--- src/rtl/scan_target_mux.sv ---
// Scan-bus fan-out: routes one read/write at a time to one of NUM_TGT targets and returns a response.
// Optional build macro SCAN_MUX_TIMEOUT_EN adds a TIMEOUT-cycle limit on waiting for the target.
//
// state | meaning
// IDLE  | waiting for a scan request
// ISSUE | strobe cycle; the selected target is read or written
// WAIT  | waiting for the selected target's ready
// RESP  | scan_ready pulse with the response
module scan_target_mux #(
  parameter int ADDR_W  = 12,
  parameter int DATA_W  = 32,
  parameter int SEL_W   = 2,
  parameter int TIMEOUT = 15
) (
  input  logic                        clk,
  input  logic                        rst,
  input  logic                        scan_ren,
  input  logic                        scan_wen,
  input  logic [ADDR_W-1:0]           scan_addr,
  input  logic [DATA_W-1:0]           scan_wdata,
  output logic [DATA_W-1:0]           scan_rdata,
  output logic                        scan_ready,
  output logic                        scan_err,
  output logic                        scan_drop,
  output logic [(2**SEL_W)-1:0]       tgt_ren,
  output logic [(2**SEL_W)-1:0]       tgt_wen,
  output logic [ADDR_W-SEL_W-1:0]     tgt_addr,
  output logic [DATA_W-1:0]           tgt_wdata,
  input  logic [(2**SEL_W)*DATA_W-1:0] tgt_rdata,
  input  logic [(2**SEL_W)-1:0]       tgt_ready
);

  localparam int NUM_TGT = 2**SEL_W;
  localparam int LOC_W   = ADDR_W - SEL_W;

  if (TIMEOUT < 1 || SEL_W < 1 || SEL_W >= ADDR_W) begin : g_param_check
    $error("scan_target_mux: need TIMEOUT >= 1 and 1 <= SEL_W < ADDR_W");
  end

  typedef enum logic [1:0] {IDLE, ISSUE, WAIT, RESP} state_t;

  state_t             state_q, state_d;
  logic [SEL_W-1:0]   sel_q, sel_d, new_sel;
  logic               wr_q, wr_d;
  logic [LOC_W-1:0]   addr_d;
  logic [DATA_W-1:0]  wdata_d, rdata_d, sel_data;
  logic [NUM_TGT-1:0] ren_d, wen_d;
  logic               ready_d, err_d, drop_d, sel_rdy, req;

`ifdef SCAN_MUX_TIMEOUT_EN
  localparam int CNT_W = (TIMEOUT > 1) ? $clog2(TIMEOUT) : 1;
  logic [CNT_W-1:0] cnt_q, cnt_d;
`endif

  always_comb begin
    sel_data = '0;
    for (int k = 0; k < NUM_TGT; k++) begin
      if (sel_q == SEL_W'(k)) sel_data = tgt_rdata[k*DATA_W +: DATA_W];
    end
  end

  assign sel_rdy = tgt_ready[sel_q];
  assign req     = scan_ren | scan_wen;
  assign new_sel = scan_addr[ADDR_W-1 -: SEL_W];

  always_comb begin
    state_d = state_q;
    sel_d   = sel_q;
    wr_d    = wr_q;
    addr_d  = tgt_addr;
    wdata_d = tgt_wdata;
    rdata_d = scan_rdata;
    ren_d   = '0;
    wen_d   = '0;
    ready_d = 1'b0;
    err_d   = 1'b0;
    drop_d  = scan_drop;
`ifdef SCAN_MUX_TIMEOUT_EN
    cnt_d   = cnt_q;
`endif
    case (state_q)
      IDLE: begin
        if (scan_ren && scan_wen) begin
          state_d = RESP;
          ready_d = 1'b1;
          err_d   = 1'b1;
          rdata_d = '0;
        end else if (req) begin
          state_d = ISSUE;
          sel_d   = new_sel;
          wr_d    = scan_wen;
          addr_d  = scan_addr[LOC_W-1:0];
          wdata_d = scan_wdata;
          if (scan_wen) wen_d[new_sel] = 1'b1;
          else          ren_d[new_sel] = 1'b1;
`ifdef SCAN_MUX_TIMEOUT_EN
          cnt_d   = CNT_W'(TIMEOUT - 1);
`endif
        end
      end
      ISSUE, WAIT: begin
        if (req) drop_d = 1'b1;
        // a ready in the expiry cycle takes priority over the timeout
        if (sel_rdy) begin
          state_d = RESP;
          ready_d = 1'b1;
          if (!wr_q) rdata_d = sel_data;
`ifdef SCAN_MUX_TIMEOUT_EN
        end else if (cnt_q == '0) begin
          state_d = RESP;
          ready_d = 1'b1;
          err_d   = 1'b1;
          rdata_d = '0;
        end else begin
          state_d = WAIT;
          cnt_d   = cnt_q - CNT_W'(1);
`else
        end else begin
          state_d = WAIT;
`endif
        end
      end
      RESP: begin
        if (req) drop_d = 1'b1;
        state_d = IDLE;
      end
      default: state_d = IDLE;
    endcase
  end

  always_ff @(posedge clk) begin
    if (rst) begin
      state_q    <= IDLE;
      sel_q      <= '0;
      wr_q       <= 1'b0;
      tgt_addr   <= '0;
      tgt_wdata  <= '0;
      tgt_ren    <= '0;
      tgt_wen    <= '0;
      scan_rdata <= '0;
      scan_ready <= 1'b0;
      scan_err   <= 1'b0;
      scan_drop  <= 1'b0;
`ifdef SCAN_MUX_TIMEOUT_EN
      cnt_q      <= '0;
`endif
    end else begin
      state_q    <= state_d;
      sel_q      <= sel_d;
      wr_q       <= wr_d;
      tgt_addr   <= addr_d;
      tgt_wdata  <= wdata_d;
      tgt_ren    <= ren_d;
      tgt_wen    <= wen_d;
      scan_rdata <= rdata_d;
      scan_ready <= ready_d;
      scan_err   <= err_d;
      scan_drop  <= drop_d;
`ifdef SCAN_MUX_TIMEOUT_EN
      cnt_q      <= cnt_d;
`endif
    end
  end

endmodule

--- config.mk ---
export PLATFORM = ihp-sg13g2
export DESIGN_NAME = scan_target_mux
export DESIGN_NICKNAME = d
export VERILOG_FILES = /design/src/rtl/scan_target_mux.sv
export SDC_FILE = /design/constraint.sdc
export NUM_CORES = 1
export LEC_CHECK = 0
export ABC_AREA = 1
export BUFFER_PORTS_ARGS = -buffer_cell sg13g2_buf_2
export CAP_MARGIN = 20
export CORE_ASPECT_RATIO = 0.75
export CORE_MARGIN = 25
export CORE_UTILIZATION = 35
export CTS_BUF_LIST = sg13g2_buf_4 sg13g2_buf_8
export CTS_CLUSTER_DIAMETER = 200
export DETAILED_ROUTE_END_ITERATION = 10
export SLEW_MARGIN = 20
export SYNTH_ARGS = -nofsm -noshare
export SYNTH_HDL_FRONTEND = slang
export SYNTH_SLANG_ARGS = --single-unit
--- constraint.sdc ---
create_clock -name clk -period 1.1 [get_ports clk]
set_input_delay 0 -clock clk [delete_from_list [all_inputs] [get_ports clk]]
set_output_delay 0 -clock clk [all_outputs]
set_load 0.05 [all_outputs]
======== Word level (Yosys, flattened, before mapping) ========
Index checks and enable logic that the tools add are counted.
storage, ports and cells
  bits of input ports ..................... 180
  word-level logic and storage cells ...... 61
  output and inout port bits .............. 85
  bits in registers ....................... 90
cells by class
  reduce and logical (&&, ||, !) cells .... 13
  muxes and demuxes ....................... 19
  bitwise logic cells ..................... 5
  equality and inequality tests ........... 10
  magnitude comparators ................... 3
operators with widths
  operator                                                               count
  32-bit two-way mux                                                     7
  32-bit one-hot mux with 2 select lines                                 1
  5-bit OR reduction                                                     2
  2-bit equality test, second input constant                             4
  2-bit by 3-bit < comparator with 1-bit output, second input constant   2
  2-bit != test, second input constant                                   3
  2-bit one-hot mux with 3 select lines                                  1
  1-bit two-way mux                                                      5
  2-bit by 1-bit equality test with 1-bit output, second input constant  2
  2-bit logical NOT                                                      2
  2-bit two-way mux                                                      2
  1-bit NOT                                                              4
  4-bit AND reduction                                                    1
  2-bit OR reduction                                                     2
  3-bit != test, second input constant                                   1
  3-bit AND reduction                                                    1
  3-bit OR reduction                                                     1
  1-bit binary-select mux with 2-bit select                              1
  1-bit demux with 2-bit select                                          1
  2-bit by 1-bit >= comparator with 1-bit output, second input constant  1
  1-bit logical AND                                                      2
  1-bit one-hot mux with 2 select lines                                  1
  2-bit AND reduction                                                    1
  2-bit nonzero test                                                     1
  1-bit bitwise OR                                                       1

======== Longest topological paths before layout ========
Gate-level depths: netlist of run 1.
  depth after elaboration ................. 8
  depth in mapped cells ................... 13
  gate-level depth less buffers ........... 10

======== Worst setup path before layout of run 1 ========
OpenSTA, ideal clock, no wires.
  kind .................................... reg-to-reg
  from .................................... register sel_q[0]
  to ...................................... register scan_rdata[5]
  arrival time ............................ 917 ps
  period minus slack after synthesis ...... 1037 ps
  stages on the path, launching flop included .. 12
  slack ................................... 63 ps
  buffers on the path ..................... 2
  library setup time ...................... 120 ps
  data required time ...................... 980 ps
  path through ............................ dfrbpq_1 inv_2 nand2_1 nor2b_1 nor2_1 nand2_2 nand2_2 buf_8 nand2_2 buf_8 nand2_1 nor2b_2
between the ends
  longest elaborated chain between the ends .. 8
  elaborated cells between the ends (all ways) .. 15
  classes of those cells .................. 4 x eq/ne; 9 x mux; 2 x reduce/logical
RTL lines
  item                                    line  RTL
  from (decl)                             43    logic [SEL_W-1:0] sel_q, sel_d, new_sel;
  from (signal assigned)                  149   sel_q <= sel_d;
  2-bit logical NOT                       58    if (sel_q == SEL_W'(k)) sel_data = tgt_rdata[k*DATA_W +: DATA_W];
  32-bit two-way mux (4 in a row)         58
  32-bit two-way mux                      107   if (!wr_q) rdata_d = sel_data;
  32-bit two-way mux                      104   if (sel_rdy) begin
  32-bit one-hot mux with 2 select lines  81    case (state_q)
  to (signal assigned)                    155   scan_rdata <= rdata_d;
  to (decl)                               21    output logic [DATA_W-1:0] scan_rdata,
Parallel ways exist; a longest one is shown, timed or not. The select of a mux whose other input is x is not followed.
A chain may end at the register's enable or synchronous reset.

======== Worst setup path after layout of run 1 ========
  from .................................... register sel_q[1]
  to ...................................... register scan_rdata[24]
Same word-level chain as after synthesis.

==> report_table.html, run 1 <==
<table>
<tr><th>Metric</th><th>Value</th></tr>
<tr><th colspan="2">Finish</th></tr>
<tr><td>Number of non-filler instances in the completed layout</td><td>1084</td></tr>
<tr><td>Fraction of layout cells with a size suffix above 1</td><td>about two fifths</td></tr>
<tr><td>Diodes inserted</td><td>0</td></tr>
<tr><td>Number of nets in the layout</td><td>1260</td></tr>
<tr><td>Layout Area Growth over Synthesis</td><td>57.7%</td></tr>
<tr><th colspan="2">Clocking</th></tr>
<tr><td>Clock root buffer master</td><td>buf_8</td></tr>
<tr><td>CTS clock-pin slew for the worst setup and hold paths</td><td>0.03 ns</td></tr>
<tr><td>Total CTS buffers</td><td>17</td></tr>
<tr><td>Maximum root-to-sink buffer count</td><td>2</td></tr>
<tr><td>H-tree levels</td><td>4</td></tr>
<tr><td>Number of sinks handled by clock tree synthesis</td><td>90</td></tr>
<tr><td>TritonCTS clock tree</td><td>built</td></tr>
<tr><td>Skew-Pair Late Insertion Delay</td><td>roughly 0.23 ns</td></tr>
<tr><th colspan="2">Synth</th></tr>
<tr><td>Warnings from Yosys</td><td>1</td></tr>
<tr><td>Area of the mapped netlist</td><td>8930 sq um</td></tr>
<tr><td>Post-synth top flop</td><td>dfrbpq_1</td></tr>
<tr><td>Unique cell type count in the Yosys netlist</td><td>21</td></tr>
<tr><td>Number of synthesized register bits</td><td>90</td></tr>
<tr><td>Average footprint of a synthesized cell</td><td>approximately 15 sq um</td></tr>
<tr><td>Sequential area share after synthesis</td><td>49.4%</td></tr>
<tr><td>Number of instances in the synthesized netlist</td><td>614</td></tr>
<tr><th colspan="2">Power</th></tr>
<tr><td>Power density relative to cell area</td><td>773 nW/um^2</td></tr>
<tr><td>Worst VDD drop</td><td>0.0138 V</td></tr>
<tr><td>Pint</td><td>7.83 mW</td></tr>
<tr><td>Combinational share of power</td><td>33.8%</td></tr>
<tr><td>Clk network pwr share</td><td>18.2%</td></tr>
<tr><td>Share of total power consumed by net switching</td><td>28.1%</td></tr>
<tr><td>Part of the power in registers</td><td>between 40% and 50%</td></tr>
<tr><td>Power dissipated by switching net loads</td><td>3.06 mW</td></tr>
<tr><td>Leak</td><td>782 nW</td></tr>
<tr><th colspan="2">Detailed routing</th></tr>
<tr><td>Per-cell via count in the routed design</td><td>4.82</td></tr>
<tr><td>DRC marker count from the first detailed-route iteration</td><td>220</td></tr>
<tr><td>Wirelength, routed</td><td>27100 um</td></tr>
<tr><td>First-pass detailed-route iteration total</td><td>4</td></tr>
<tr><td>Vias</td><td>about 5200</td></tr>
<tr><td>Detailed-route DRC error count</td><td>0</td></tr>
<tr><td>Mean routed wirelength per cell</td><td>~25 um</td></tr>
<tr><td>Number of routed nets with antenna violations</td><td>0</td></tr>
<tr><th colspan="2">Global routing</th></tr>
<tr><td>Pin count of the biggest net entering global routing</td><td>17</td></tr>
<tr><td>Gr ovfl total</td><td>0</td></tr>
<tr><td>Vias in the first global route</td><td>approximately 5500</td></tr>
<tr><td>First-pass GRT wire length</td><td>39500 um</td></tr>
<tr><td>Number of antenna violations at the first check in global routing</td><td>0</td></tr>
<tr><td>Overall routing resource usage</td><td>about 8%</td></tr>
<tr><th colspan="2">Status</th></tr>
<tr><td>Status</td><td>finished, violations left</td></tr>
<tr><td>Violated checks</td><td>max-fanout violations</td></tr>
<tr><th colspan="2">Worst setup path</th></tr>
<tr><td>Cell count of the worst reg-to-reg path</td><td>11</td></tr>
<tr><td>Critical path data required time</td><td>about 1.2 ns</td></tr>
<tr><td>Startpoint type of the worst setup path</td><td>flip-flop</td></tr>
<tr><td>Worst r2r src</td><td>sel_q[1]$_SDFFE_PP0P_</td></tr>
<tr><td>Critical R2R Capture</td><td>scan_rdata[24]$_SDFFE_PP0P_</td></tr>
<tr><td>Register-to-Register Setup Slack</td><td>0.03 ns</td></tr>
<tr><td>Type of destination of the critical path</td><td>flip-flop</td></tr>
<tr><td>Critical path class</td><td>flip-flop to flip-flop</td></tr>
<tr><td>Largest fanout of any net on the critical path</td><td>8</td></tr>
<tr><td>Arr. time, crit path</td><td>1.18 ns</td></tr>
<tr><th colspan="2">Hold path</th></tr>
<tr><td>Path type of the worst min-delay path</td><td>input pin to flip-flop</td></tr>
<tr><td>Hold Path Origin</td><td>scan_wen</td></tr>
<tr><td>Hold Path End</td><td>tgt_wen[0]$_SDFF_PP0_</td></tr>
<tr><td>Count of cells along the worst hold path</td><td>3</td></tr>
<tr><th colspan="2">Flow run</th></tr>
<tr><td>Maximum capacitance violations</td><td>0</td></tr>
<tr><th colspan="2">STA</th></tr>
<tr><td>Final Critical Period</td><td>1.07 ns</td></tr>
<tr><td>Final Max Slew Viols</td><td>0</td></tr>
<tr><td>Worst Hold Margin</td><td>0.0281 ns</td></tr>
<tr><td>Unrepaired setup endpoints after global routing</td><td>yes</td></tr>
<tr><td>Period Utilization, post-route</td><td>97.4%</td></tr>
<tr><td>Worst-case headroom to the max-slew limit</td><td>between 90% and 100%</td></tr>
<tr><td>Max Clk Rate</td><td>934 MHz</td></tr>
<tr><td>Max-fanout violation count</td><td>1</td></tr>
<tr><td>Number of hold violations in the final report</td><td>0</td></tr>
<tr><td>Slew of the pin with the lowest slew margin</td><td>slightly above 0.2 ns</td></tr>
<tr><td>Post-Route Skew</td><td>0.00386 ns</td></tr>
<tr><td>Setup-violating endpoint count in the final report</td><td>0</td></tr>
<tr><th colspan="2">Placement</th></tr>
<tr><td>Post-DP HPWL</td><td>around 23000 um</td></tr>
<tr><td>Final estimated routing congestion in global placement</td><td>between 0.6 and 0.7</td></tr>
<tr><td>Buffers added on ports</td><td>between 200 and 300</td></tr>
<tr><td>Instance count after placement with tap cells included</td><td>1010</td></tr>
<tr><th colspan="2">Die</th></tr>
<tr><td>Count of pins on the block boundary</td><td>265</td></tr>
<tr><td>Initial standard-cell utilization of the core</td><td>35.7%</td></tr>
<tr><td>Overall die area</td><td>44100 sq um</td></tr>
<tr><td>Tapcell Cnt</td><td>0</td></tr>
<tr><td>Floorplan Core Area</td><td>25000 sq um</td></tr>
<tr><td>Die span in y</td><td>around 190 um</td></tr>
<tr><td>Die W</td><td>234 um</td></tr>
<tr><td>Site Rows</td><td>36</td></tr>
</table>
-- metal layers --
layer   GRT usage (%)  routed length [um]  vias up  share of wire (%)
Metal4              0                 361        0                1.3
Metal3           13.1               12000       54                 44
Metal2           19.2               14800     2258                 54
Metal5              0                   0        -                  0
Metal1              -                   -     2915                  -
-- sequential cells by signal (all words and copies together) (netlist names) --
| register | count |
|---|---|
| state_q | 2 |
| tgt_addr | 10 |
| scan_err | 1 |
| sel_q | 2 |
| wr_q | 1 |
| scan_ready | 1 |
| tgt_wdata | 32 |
| tgt_ren | 4 |
| tgt_wen | 4 |
| scan_drop | 1 |
| scan_rdata | 32 |
-- per-stage QoR --
stage          util (%)  total power [mW]  setup WS [ns]  setup TNS [ns]  cell area (sq um)
6_report           56.3              10.9         0.0289               0              14100
5_1_grt            56.3              11.4        -0.0528          -0.819              14100
4_1_cts            55.4              10.8        0.00746               0              13800
3_5_place_dp       50.6              8.70        -0.0127         -0.0127              12600
3_3_place_gp       50.6              8.66         0.0111               0              12600
2_1_floorplan         -              7.39         0.0632               0               9570
-- worst max path at each step --
stage	start	end	slack, ns	cells after the start
global placement	state_q[0]$_SDFFE_PP0P_	tgt_wdata[25]$_SDFFE_PP0P_	0.01	11
global route	sel_q[1]$_SDFFE_PP0P_	scan_rdata[22]$_SDFFE_PP0P_	-0.05	12
CTS	sel_q[1]$_SDFFE_PP0P_	scan_rdata[10]$_SDFFE_PP0P_	0.007	11
floorplan	sel_q[0]$_SDFFE_PP0P_	scan_rdata[5]$_SDFFE_PP0P_	0.06	11
detailed placement	state_q[0]$_SDFFE_PP0P_	tgt_wdata[25]$_SDFFE_PP0P_	-0.01	11
finish	sel_q[1]$_SDFFE_PP0P_	scan_rdata[24]$_SDFFE_PP0P_	0.03	11
-- logic make-up after synthesis --
kind of cell / Yosys count / share of synthesized area (%)
AO/OA/AOI/OAI: 155 / 16.9
other: 1 / 0.0813
buffers and inverters: 128 / 10.2
flip-flops: 90 / 49.4
AND/OR/NAND/NOR: 240 / 23.4
-- cell usage after synthesis (all sizes together) (6+ instances only) --
| library cell | n | area [sq um] |
|---|---|---|
| nand3 | 29 | 263 |
| inv | 83 | 455 |
| nand2 | 145 | 1160 |
| nand3b | 6 | 76.2 |
| a22oi | 58 | 629 |
| nor2 | 9 | 76.2 |
| buf | 45 | 452 |
| nor3 | 9 | 81.6 |
| o21ai | 44 | 399 |
| nor2b | 41 | 423 |
| a21oi | 53 | 481 |
| dfrbpq | 90 | 4410 |
-- placed cells by master (no fill, tap or decap), types with 4 or more instances in the layout --
| cell | Yosys | routed |
|---|---|---|
| nor2_1 | 6 | 5 |
| a21oi_1 | 53 | 52 |
| dlygate4sd3_1 | 0 | 46 |
| inv_1 | 81 | 83 |
| nand2_2 | 30 | 38 |
| nand2_1 | 115 | 107 |
| buf_1 | 22 | 28 |
| nand3_1 | 29 | 29 |
| buf_4 | 2 | 12 |
| a22oi_1 | 58 | 58 |
| buf_2 | 16 | 288 |
| tiehi | 1 | 90 |
| nor3_1 | 9 | 9 |
| o21ai_1 | 44 | 44 |
| nor2b_1 | 27 | 26 |
| dfrbpq_1 | 90 | 88 |
| buf_8 | 5 | 44 |
| nand3b_1 | 6 | 6 |
| nor2_2 | 3 | 4 |
| nor2b_2 | 14 | 15 |
| inv_2 | 2 | 5 |
-- critical path: stages (launching register included) --
cell and delay (ns):
dfrbpq_2 0.23, inv_2 0.05, nand2_2 0.03, nor2b_1 0.04
nor2_1 0.08, nand2_2 0.07, nand2_2 0.06, nand2_2 0.08
buf_8 0.11, buf_16 0.08, nand2_1 0.03, nor2b_2 0.09
-- power by group through the flow --
stage	registers (mW)	logic (mW)	clock network, mW
floorplan	5.98	1.40	0
global placement	5.25	3.41	0
detailed placement	5.27	3.43	0
CTS	5.23	3.55	2.06
global route	5.27	3.98	2.15
finish	5.23	3.68	1.98
-- final cells by class --
| type | count | area (sq um) |
|---|---|---|
| tie | 90 | 653 |
| clock buffer | 17 | 401 |
| inverter | 83 | 466 |
| sequential | 90 | 4410 |
| clock inverter | 6 | 32.7 |
| multi-input combinational | 395 | 3640 |
| fill | 1458 | 10900 |
| timing repair buffer | 403 | 4470 |
-- timing repair --
item | CTS | global route
gates cloned | 0 | 0
hold endpoints to repair | 52 | 0
hold buffers | 46 | 0
pin swaps | 2 | 8
gates resized for setup | 2 | 35
setup buffers | 1 | 4
endpoints found under the setup margin | 12 | 62
Note: power is estimated with default switching activity, not from simulation.
==> inputs of run 2 (changes only) <==
--- a/config.mk
+++ b/config.mk
@@ -9,7 +9,7 @@
 export BUFFER_PORTS_ARGS = -buffer_cell sg13g2_buf_2
 export CAP_MARGIN = 20
 export CORE_ASPECT_RATIO = 0.75
-export CORE_MARGIN = 25
+export CORE_MARGIN = 22
 export CORE_UTILIZATION = 35
 export CTS_BUF_LIST = sg13g2_buf_4 sg13g2_buf_8
 export CTS_CLUSTER_DIAMETER = 200
==> report_table.html, run 2 (synthesis gave the netlist of run 1 again) <==
<table>
<tr><th>Metric</th><th>Value</th></tr>
<tr><th colspan="2">Status</th></tr>
<tr><td>Status</td><td>finished, violations left</td></tr>
<tr><td>Violated checks</td><td>max-fanout violations</td></tr>
<tr><th colspan="2">Global routing</th></tr>
<tr><td>First-pass GRT wire length</td><td>39100 um (-0.99%)</td></tr>
<tr><td>Vias in the first global route</td><td>5493 (-0.83%)</td></tr>
<tr><td>Overall routing resource usage</td><td>8.32% (+0.41 points)</td></tr>
<tr><td>Gr ovfl total</td><td>0 (unchanged)</td></tr>
<tr><td>Number of antenna violations at the first check in global routing</td><td>0 (unchanged)</td></tr>
<tr><td>Pin count of the biggest net entering global routing</td><td>17 (unchanged)</td></tr>
<tr><th colspan="2">Die</th></tr>
<tr><td>Tapcell Cnt</td><td>0 (unchanged)</td></tr>
<tr><td>Die W</td><td>228 um (-2.6%)</td></tr>
<tr><td>Overall die area</td><td>41600 sq um (-5.7%)</td></tr>
<tr><td>Floorplan Core Area</td><td>25000 sq um (unchanged)</td></tr>
<tr><td>Site Rows</td><td>36 (unchanged)</td></tr>
<tr><td>Initial standard-cell utilization of the core</td><td>35.7% (unchanged)</td></tr>
<tr><td>Count of pins on the block boundary</td><td>265 (unchanged)</td></tr>
<tr><td>Die span in y</td><td>182 um (-3.2%)</td></tr>
<tr><th colspan="2">Clocking</th></tr>
<tr><td>Clock root buffer master</td><td>buf_8</td></tr>
<tr><td>Total CTS buffers</td><td>17 (unchanged)</td></tr>
<tr><td>Number of sinks handled by clock tree synthesis</td><td>90 (unchanged)</td></tr>
<tr><td>Maximum root-to-sink buffer count</td><td>2 (unchanged)</td></tr>
<tr><td>H-tree levels</td><td>4 (unchanged)</td></tr>
<tr><td>CTS clock-pin slew for the worst setup and hold paths</td><td>0.03 ns (about the same)</td></tr>
<tr><td>Skew-Pair Late Insertion Delay</td><td>0.23 ns (about the same)</td></tr>
<tr><td>TritonCTS clock tree</td><td>built</td></tr>
<tr><th colspan="2">Placement</th></tr>
<tr><td>Placed Instance Area</td><td>12600 sq um (-0.56%)</td></tr>
<tr><td>Instance count after placement with tap cells included</td><td>1004 (-0.59%)</td></tr>
<tr><td>Dpl ws</td><td>-0.0472 ns (-0.0345 ns)</td></tr>
<tr><td>Buffers added on ports</td><td>264 (unchanged)</td></tr>
<tr><td>Final estimated routing congestion in global placement</td><td>0.580 (-4.8%)</td></tr>
<tr><td>Post-DP HPWL</td><td>21800 um (-3.3%)</td></tr>
<tr><th colspan="2">STA</th></tr>
<tr><td>Slew of the pin with the lowest slew margin</td><td>0.195 ns (-0.00727 ns)</td></tr>
<tr><td>Worst setup slack after layout</td><td>0.0453 ns (+0.0164 ns)</td></tr>
<tr><td>Setup-violating endpoint count in the final report</td><td>0 (unchanged)</td></tr>
<tr><td>Worst Hold Margin</td><td>0.0198 ns (-0.00831 ns)</td></tr>
<tr><td>Unrepaired setup endpoints after global routing</td><td>yes</td></tr>
<tr><td>Max Clk Rate</td><td>948 MHz (+1.6%)</td></tr>
<tr><td>Final Max Slew Viols</td><td>0 (unchanged)</td></tr>
<tr><td>Post-Route Skew</td><td>0.00232 ns (-0.00154 ns)</td></tr>
<tr><td>Period Utilization, post-route</td><td>95.9% (-1.5 points)</td></tr>
<tr><td>Max-fanout violation count</td><td>1 (unchanged)</td></tr>
<tr><td>Final Critical Period</td><td>1.05 ns (-0.0164 ns)</td></tr>
<tr><td>Worst-case headroom to the max-slew limit</td><td>92.2% (+0.29 points)</td></tr>
<tr><td>Total Negative Setup Slacks</td><td>0 ns (unchanged)</td></tr>
<tr><td>Number of hold violations in the final report</td><td>0 (unchanged)</td></tr>
<tr><th colspan="2">Power</th></tr>
<tr><td>Clk network pwr share</td><td>18.2% (about the same)</td></tr>
<tr><td>Leak</td><td>772 nW (-1.3%)</td></tr>
<tr><td>Share of total power consumed by net switching</td><td>28.2% (+0.19 points)</td></tr>
<tr><td>Pint</td><td>7.93 mW (+1.2%)</td></tr>
<tr><td>Power density relative to cell area</td><td>775 nW/um^2 (+0.24%)</td></tr>
<tr><td>Combinational share of power</td><td>34.5% (+0.7 points)</td></tr>
<tr><td>Power dissipated by switching net loads</td><td>3.12 mW (+2.2%)</td></tr>
<tr><td>Worst VDD drop</td><td>0.0168 V (+22%)</td></tr>
<tr><td>Part of the power in registers</td><td>47.4% (-0.6 points)</td></tr>
<tr><td>Overall Power</td><td>11.0 mW (+1.5%)</td></tr>
<tr><th colspan="2">Finish</th></tr>
<tr><td>Final design instance area without fill</td><td>14200 sq um (+1.2%)</td></tr>
<tr><td>Layout Area Growth over Synthesis</td><td>59.6%</td></tr>
<tr><td>Fraction of layout cells with a size suffix above 1</td><td>39.1% (+1.1 points)</td></tr>
<tr><td>Commonest non-fill, non-tap cells in the layout</td><td>buf_2, nand2_1, tiehi</td></tr>
<tr><td>Diodes inserted</td><td>0 (unchanged)</td></tr>
<tr><td>Number of non-filler instances in the completed layout</td><td>1085 (+0.092%)</td></tr>
<tr><td>Largest registers</td><td>scan_rdata (32), tgt_wdata (32), tgt_addr (10)</td></tr>
<tr><td>Number of nets in the layout</td><td>1261 (+0.079%)</td></tr>
<tr><td>Most frequent standard cell in the layout excluding fill and tap cells</td><td>buf_2</td></tr>
<tr><td>Layout Utilization</td><td>57.0% (+0.68 points)</td></tr>
<tr><th colspan="2">Worst setup path</th></tr>
<tr><td>CP max stage delay</td><td>0.22 ns (about the same)</td></tr>
<tr><td>Type of destination of the critical path</td><td>flip-flop</td></tr>
<tr><td>Critical R2R Capture</td><td>scan_rdata[29]$_SDFFE_PP0P_</td></tr>
<tr><td>Critical path class</td><td>flip-flop to flip-flop</td></tr>
<tr><td>Arr. time, crit path</td><td>1.16 ns (-0.02 ns)</td></tr>
<tr><td>Critical path data required time</td><td>1.21 ns (about the same)</td></tr>
<tr><td>Highest-delay cell along the critical path</td><td>dfrbpq_2</td></tr>
<tr><td>Startpoint type of the worst setup path</td><td>flip-flop</td></tr>
<tr><td>Worst r2r src</td><td>sel_q[1]$_SDFFE_PP0P_</td></tr>
<tr><td>Cell count of the worst reg-to-reg path</td><td>9 (-2)</td></tr>
<tr><td>Register-to-Register Setup Slack</td><td>0.05 ns (+0.02 ns)</td></tr>
<tr><td>Largest fanout of any net on the critical path</td><td>8 (unchanged)</td></tr>
<tr><td>Cell chain of the critical path</td><td>buf_1 -&gt; nor2_2 -&gt; buf_8 -&gt; buf_8 -&gt; a22oi_1 -&gt; nand2_1 -&gt; nand2_2 -&gt; nand2_2 -&gt; nor2b_2</td></tr>
<tr><th colspan="2">Detailed routing</th></tr>
<tr><td>Sum of routed wire segments on Metal2</td><td>15000 um (+1.3%)</td></tr>
<tr><td>WL Metal4</td><td>476 um (+32%)</td></tr>
<tr><td>Per-cell via count in the routed design</td><td>4.85 (+0.50%)</td></tr>
<tr><td>First-pass detailed-route iteration total</td><td>4 (unchanged)</td></tr>
<tr><td>Wirelength, routed</td><td>26800 um (-1.2%)</td></tr>
<tr><td>DRC marker count from the first detailed-route iteration</td><td>221 (+0.45%)</td></tr>
<tr><td>Number of routed nets with antenna violations</td><td>0 (unchanged)</td></tr>
<tr><td>Detailed-route DRC error count</td><td>0 (unchanged)</td></tr>
<tr><td>Vias</td><td>5258 (+0.59%)</td></tr>
<tr><td>Metal3 Wirelength</td><td>11300 um (-5.3%)</td></tr>
<tr><td>Mean routed wirelength per cell</td><td>24.7 um (-1.3%)</td></tr>
<tr><th colspan="2">Hold path</th></tr>
<tr><td>Hold Path Origin</td><td>scan_wen</td></tr>
<tr><td>Count of cells along the worst hold path</td><td>3 (unchanged)</td></tr>
<tr><td>Hold Path End</td><td>tgt_wen[0]$_SDFF_PP0_</td></tr>
<tr><td>Path type of the worst min-delay path</td><td>input pin to flip-flop</td></tr>
<tr><th colspan="2">Flow run</th></tr>
<tr><td>Maximum capacitance violations</td><td>0 (unchanged)</td></tr>
</table>
[run 2: cell types whose count changed in the layout (fill, tap and decap cells not counted), sizes merged]
| cell | change |
|---|---|
| buf | +1 |
[run 2: how the worst max path moves through the flow]
stage | start | to | slack, ns | cells past startpoint
3_3_place_gp | sel_q[1]$_SDFFE_PP0P_ | scan_rdata[6]$_SDFFE_PP0P_ | -0.002 | 9
2_1_floorplan | sel_q[0]$_SDFFE_PP0P_ | scan_rdata[5]$_SDFFE_PP0P_ | 0.06 | 11
6_report | sel_q[1]$_SDFFE_PP0P_ | scan_rdata[29]$_SDFFE_PP0P_ | 0.05 | 9
5_1_grt | sel_q[0]$_SDFFE_PP0P_ | scan_rdata[9]$_SDFFE_PP0P_ | -0.03 | 12
3_5_place_dp | sel_q[0]$_SDFFE_PP0P_ | scan_rdata[10]$_SDFFE_PP0P_ | -0.05 | 11
4_1_cts | sel_q[0]$_SDFFE_PP0P_ | scan_rdata[7]$_SDFFE_PP0P_ | 0.005 | 11
[run 2: final cells by class]
cell class	count	area [sq um]
Clock buffer	17	401
Clock inverter	6	32.7
Fill cell	1457	10800
Inverter	83	472
Multi-Input combinational cell	395	3710
Sequential cell	90	4410
Tie cell	90	653
Timing Repair Buffer	404	4570
[run 2: what timing repair did]
action	CTS	global route
hold buffers	46	0
hold endpoints to repair	51	0
gates resized for setup	3	67
setup endpoints to repair	26	67
cloned	0	0
pin swaps	0	21
setup buffers	0	12
[run 2: critical path: cells and delay by family (launching register included)]
kind | cells | cell delay, ns
AO/OA/AOI/OAI | 1 | 0.08
buffers and inverters | 3 | 0.29
flip-flops | 1 | 0.22
AND/OR/NAND/NOR | 5 | 0.35
[run 2: per-layer routing]
metal / part of all wire [%] / GRT usage (%)
Metal2: 56 / 21.0
Metal3: 42 / 13.0
Metal4: 1.8 / 0.159
Metal5: 0 / 0
[run 2: power by group through the flow]
stage | Sequential [mW] | Combinational, mW | Clock, mW
after floorplan | 5.98 | 1.40 | 0
after global placement | 5.25 | 3.36 | 0
after detailed placement | 5.28 | 3.39 | 0
after CTS | 5.24 | 3.50 | 2.07
after global routing | 5.27 | 4.10 | 2.20
final | 5.23 | 3.81 | 2.01
==> inputs of run 3 (changes only) <==
--- a/config.mk
+++ b/config.mk
@@ -5,7 +5,7 @@
 export SDC_FILE = /design/constraint.sdc
 export NUM_CORES = 1
 export LEC_CHECK = 0
-export ABC_AREA = 1
+export ABC_AREA = 0
 export BUFFER_PORTS_ARGS = -buffer_cell sg13g2_buf_2
 export CAP_MARGIN = 20
 export CORE_ASPECT_RATIO = 0.75
@@ -14,6 +14,7 @@
 export CTS_BUF_LIST = sg13g2_buf_4 sg13g2_buf_8
 export CTS_CLUSTER_DIAMETER = 200
 export DETAILED_ROUTE_END_ITERATION = 10
+export PLACE_DENSITY_LB_ADDON = 0.2
 export SLEW_MARGIN = 20
 export SYNTH_ARGS = -nofsm -noshare
 export SYNTH_HDL_FRONTEND = slang
==> report_table.html, run 3 <==
<table>
<tr><th>Metric</th><th>Value</th></tr>
<tr><th colspan="2">Detailed routing</th></tr>
<tr><td>First-pass detailed-route iteration total</td><td>4 (unchanged)</td></tr>
<tr><td>Detailed-route DRC error count</td><td>0 (unchanged)</td></tr>
<tr><td>Sum of routed wire segments on Metal2</td><td>14000 um (-6.7%)</td></tr>
<tr><td>DRC marker count from the first detailed-route iteration</td><td>182 (-18%)</td></tr>
<tr><td>Number of routed nets with antenna violations</td><td>0 (unchanged)</td></tr>
<tr><td>Metal3 Wirelength</td><td>10200 um (-9.9%)</td></tr>
<tr><td>Wirelength, routed</td><td>24400 um (-8.9%)</td></tr>
<tr><td>WL Metal4</td><td>236 um (-50%)</td></tr>
<tr><td>Per-cell via count in the routed design</td><td>5.01 (+3.5%)</td></tr>
<tr><td>Vias</td><td>4408 (-16%)</td></tr>
<tr><td>Mean routed wirelength per cell</td><td>27.8 um (+13%)</td></tr>
<tr><th colspan="2">Synth</th></tr>
<tr><td>Post-synth top flop</td><td>dfrbpq_1</td></tr>
<tr><td>Unique cell type count in the Yosys netlist</td><td>24 (+14%)</td></tr>
<tr><td>Cell with the most instances after synthesis</td><td>nand2_1</td></tr>
<tr><td>Portion of synthesized cell area occupied by the leading cell type</td><td>51.0% (+1.6 points)</td></tr>
<tr><td>Top cells by area in the synthesized netlist</td><td>dfrbpq_1, mux4_1, nand2_1</td></tr>
<tr><td>Commonest cells in the synthesized netlist</td><td>nand2_1, dfrbpq_1, a21oi_1, mux4_1, nor2b_1</td></tr>
<tr><td>Area leader, netlist</td><td>dfrbpq_1</td></tr>
<tr><td>Number of instances in the synthesized netlist</td><td>427 (-30%)</td></tr>
<tr><td>Warnings from Yosys</td><td>1 (unchanged)</td></tr>
<tr><td>Sequential area share after synthesis</td><td>51.0% (+1.6 points)</td></tr>
<tr><td>Average footprint of a synthesized cell</td><td>20.2 sq um (+39%)</td></tr>
<tr><td>Area of the mapped netlist</td><td>8640 sq um (-3.2%)</td></tr>
<tr><td>Number of synthesized register bits</td><td>90 (unchanged)</td></tr>
<tr><th colspan="2">Clocking</th></tr>
<tr><td>Maximum root-to-sink buffer count</td><td>2 (unchanged)</td></tr>
<tr><td>H-tree levels</td><td>4 (unchanged)</td></tr>
<tr><td>Number of sinks handled by clock tree synthesis</td><td>90 (unchanged)</td></tr>
<tr><td>Clock root buffer master</td><td>buf_8</td></tr>
<tr><td>TritonCTS clock tree</td><td>built</td></tr>
<tr><td>Total CTS buffers</td><td>17 (unchanged)</td></tr>
<tr><td>Skew-Pair Late Insertion Delay</td><td>0.23 ns (about the same)</td></tr>
<tr><td>CTS clock-pin slew for the worst setup and hold paths</td><td>0.03 ns (about the same)</td></tr>
<tr><th colspan="2">Worst setup path</th></tr>
<tr><td>Cell count of the worst reg-to-reg path</td><td>7 (-2)</td></tr>
<tr><td>CP dominant cell by count</td><td>buf_8</td></tr>
<tr><td>Cell chain of the critical path</td><td>xor2_1 -&gt; nor2b_2 -&gt; buf_8 -&gt; buf_8 -&gt; buf_16 -&gt; and2_1 -&gt; mux2_1</td></tr>
<tr><td>Largest fanout of any net on the critical path</td><td>8 (unchanged)</td></tr>
<tr><td>Type of destination of the critical path</td><td>flip-flop</td></tr>
<tr><td>Cell family with most CP delay</td><td>simple AND/OR/NAND/NOR gates</td></tr>
<tr><td>Startpoint type of the worst setup path</td><td>flip-flop</td></tr>
<tr><td>Highest-delay cell along the critical path</td><td>dfrbpq_2</td></tr>
<tr><td>Arr. time, crit path</td><td>1.16 ns (about the same)</td></tr>
<tr><td>Buffer and inverter count on the worst path</td><td>3 (unchanged)</td></tr>
<tr><td>Levels on crit path</td><td>7 (-2)</td></tr>
<tr><td>Critical path class</td><td>flip-flop to flip-flop</td></tr>
<tr><td>Register-to-Register Setup Slack</td><td>0.05 ns (about the same)</td></tr>
<tr><td>CP max stage delay</td><td>0.20 ns (-0.02 ns)</td></tr>
<tr><td>Critical path data required time</td><td>1.21 ns (about the same)</td></tr>
<tr><th colspan="2">Hold path</th></tr>
<tr><td>Path type of the worst min-delay path</td><td>input pin to flip-flop</td></tr>
<tr><td>Count of cells along the worst hold path</td><td>3 (unchanged)</td></tr>
<tr><th colspan="2">STA</th></tr>
<tr><td>Worst-case headroom to the max-slew limit</td><td>91.7% (-0.58 points)</td></tr>
<tr><td>Slew of the pin with the lowest slew margin</td><td>0.209 ns (+0.0147 ns)</td></tr>
<tr><td>Worst setup slack after layout</td><td>0.0515 ns (+0.00613 ns)</td></tr>
<tr><td>Worst Hold Margin</td><td>0.0483 ns (+0.0285 ns)</td></tr>
<tr><td>Number of hold violations in the final report</td><td>0 (unchanged)</td></tr>
<tr><td>Final Max Slew Viols</td><td>0 (unchanged)</td></tr>
<tr><td>Max Clk Rate</td><td>954 MHz (+0.58%)</td></tr>
<tr><td>Final Critical Period</td><td>1.05 ns (-0.00613 ns)</td></tr>
<tr><td>Setup-violating endpoint count in the final report</td><td>0 (unchanged)</td></tr>
<tr><td>Post-Route Skew</td><td>0.00584 ns (+0.00352 ns)</td></tr>
<tr><td>Unrepaired setup endpoints after global routing</td><td>yes</td></tr>
<tr><td>Max-fanout violation count</td><td>1 (unchanged)</td></tr>
<tr><td>Period Utilization, post-route</td><td>95.3% (-0.56 points)</td></tr>
<tr><th colspan="2">Die</th></tr>
<tr><td>Die W</td><td>225 um (-1.3%)</td></tr>
<tr><td>Tapcell Cnt</td><td>0 (unchanged)</td></tr>
<tr><td>Die span in y</td><td>180 um (-1.2%)</td></tr>
<tr><td>Count of pins on the block boundary</td><td>265 (unchanged)</td></tr>
<tr><td>Initial standard-cell utilization of the core</td><td>36.1% (+0.41 points)</td></tr>
<tr><td>Site Rows</td><td>35 (-2.8%)</td></tr>
<tr><td>Overall die area</td><td>40600 sq um (-2.5%)</td></tr>
<tr><td>Floorplan Core Area</td><td>23900 sq um (-4.3%)</td></tr>
<tr><th colspan="2">Finish</th></tr>
<tr><td>Commonest non-fill, non-tap cells in the layout</td><td>buf_2, nand2_1, tiehi</td></tr>
<tr><td>Count of fill cells added during filler insertion</td><td>1324 (-9.1%)</td></tr>
<tr><td>Layout Area Growth over Synthesis</td><td>54.0%</td></tr>
<tr><td>Number of nets in the layout</td><td>1055 (-16%)</td></tr>
<tr><td>Register Area</td><td>4410 sq um (about the same)</td></tr>
<tr><td>Most frequent standard cell in the layout excluding fill and tap cells</td><td>buf_2</td></tr>
<tr><td>Layout Utilization</td><td>55.6% (-1.4 points)</td></tr>
<tr><td>Total area of multi-input combinational cells</td><td>3800 sq um (+2.5%)</td></tr>
<tr><td>Final design instance area without fill</td><td>13300 sq um (-6.6%)</td></tr>
<tr><td>Largest registers</td><td>scan_rdata (32), tgt_wdata (32), tgt_addr (10)</td></tr>
<tr><td>Fraction of layout cells with a size suffix above 1</td><td>36.6% (-2.4 points)</td></tr>
<tr><td>Diodes inserted</td><td>0 (unchanged)</td></tr>
<tr><th colspan="2">Status</th></tr>
<tr><td>Status</td><td>finished, violations left</td></tr>
<tr><td>Violated checks</td><td>max-fanout violations</td></tr>
<tr><th colspan="2">Power</th></tr>
<tr><td>Power density relative to cell area</td><td>700 nW/um^2 (-9.8%)</td></tr>
<tr><td>Worst VDD drop</td><td>0.00703 V (-58%)</td></tr>
<tr><td>Overall Power</td><td>9.31 mW (-16%)</td></tr>
<tr><td>Leak</td><td>761 nW (-1.4%)</td></tr>
<tr><th colspan="2">Global routing</th></tr>
<tr><td>Pin count of the biggest net entering global routing</td><td>17 (unchanged)</td></tr>
<tr><td>Gr ovfl total</td><td>0 (unchanged)</td></tr>
<tr><td>Vias in the first global route</td><td>4973 (-9.5%)</td></tr>
<tr><td>Number of antenna violations at the first check in global routing</td><td>0 (unchanged)</td></tr>
<tr><td>First-pass GRT wire length</td><td>36600 um (-6.4%)</td></tr>
<tr><td>Overall routing resource usage</td><td>8.01% (-0.31 points)</td></tr>
<tr><th colspan="2">Placement</th></tr>
<tr><td>Final estimated routing congestion in global placement</td><td>0.621 (+7.1%)</td></tr>
<tr><td>Dpl ws</td><td>-0.0991 ns (-0.0519 ns)</td></tr>
<tr><td>Placed Instance Area</td><td>11900 sq um (-5.0%)</td></tr>
<tr><td>Post-DP HPWL</td><td>20400 um (-6.5%)</td></tr>
<tr><td>Buffers added on ports</td><td>264 (unchanged)</td></tr>
<tr><th colspan="2">Flow run</th></tr>
<tr><td>Maximum capacitance violations</td><td>0 (unchanged)</td></tr>
</table>
[run 3: cell count changes after synthesis, sizes merged, moves of 29 or more]
cell | previous run | this run
o21ai | 44 | 3
mux2 | 0 | 32
a22oi | 58 | 0
nand2 | 145 | 92
and2 | 0 | 32
inv | 83 | 1
mux4 | 0 | 33
nand3 | 29 | 0
[run 3: cells by family (layout without fill, tap and decap cells)]
| kind of cell | Yosys count | after routing | share of synthesized area (%) |
|---|---|---|---|
| compound gates | 52 | 52 | 5.50 |
| xor+xnor | 2 | 2 | 0.336 |
| buf+inv | 39 | 402 | 5.02 |
| flops | 90 | 90 | 51.0 |
| mux | 65 | 65 | 21.3 |
| other cells | 1 | 90 | 0.0840 |
| simple gates | 178 | 178 | 16.7 |
[run 3: worst min-delay path, stage by stage]
cell and delay, ns:
buf_2 0.10, nand2_1 0.09, nor3_1 0.05
[run 3: metrics by stage]
stage	std cells	setup TNS (ns)
3_3_place_gp	800	0
3_5_place_dp	801	-0.620
4_1_cts	871	0
2_1_floorplan	516	0
5_1_grt	879	-0.0249
6_report	879	0
[run 3: power by group]
part | switching, mW | internal [mW]
combinational | 1.18 | 1.24
clock | 0.842 | 1.14
sequential | 0.0909 | 4.82
total | 2.11 | 7.20
[run 3: routing by layer]
metal	track usage, %	part of all wire, %
Metal2	20.7	57
Metal3	12.2	42
Metal4	0	0.97
Metal5	0	0
[run 3: repair_timing]
action,in CTS,in global routing
endpoints found under the hold margin,54,0
hold buffers,46,0
resized for setup,6,19
pin swaps,1,3
setup endpoints to repair,15,37
setup buffers,1,8
[run 3: final cells by class]
cell class / count / share of cell area, %
sequential: 90 / 33.2
timing repair buffer: 378 / 30.0
multi-input combinational: 297 / 28.6
tie: 90 / 4.91
clock buffer: 17 / 3.01
clock inverter: 6 / 0.245
inverter: 1 / 0.0409
[run 3: path summary, 6_finish.rpt]
check,endpoint,start
worst max-delay path,scan_rdata[16]$_SDFFE_PP0P_,state_q[1]$_SDFFE_PP0P_
worst min-delay path,scan_err$_SDFF_PP0_,scan_ren
worst max register to register,scan_rdata[16]$_SDFFE_PP0P_,state_q[1]$_SDFFE_PP0P_
worst min register to register,scan_drop$_SDFFE_PP0P_,scan_drop$_SDFFE_PP0P_
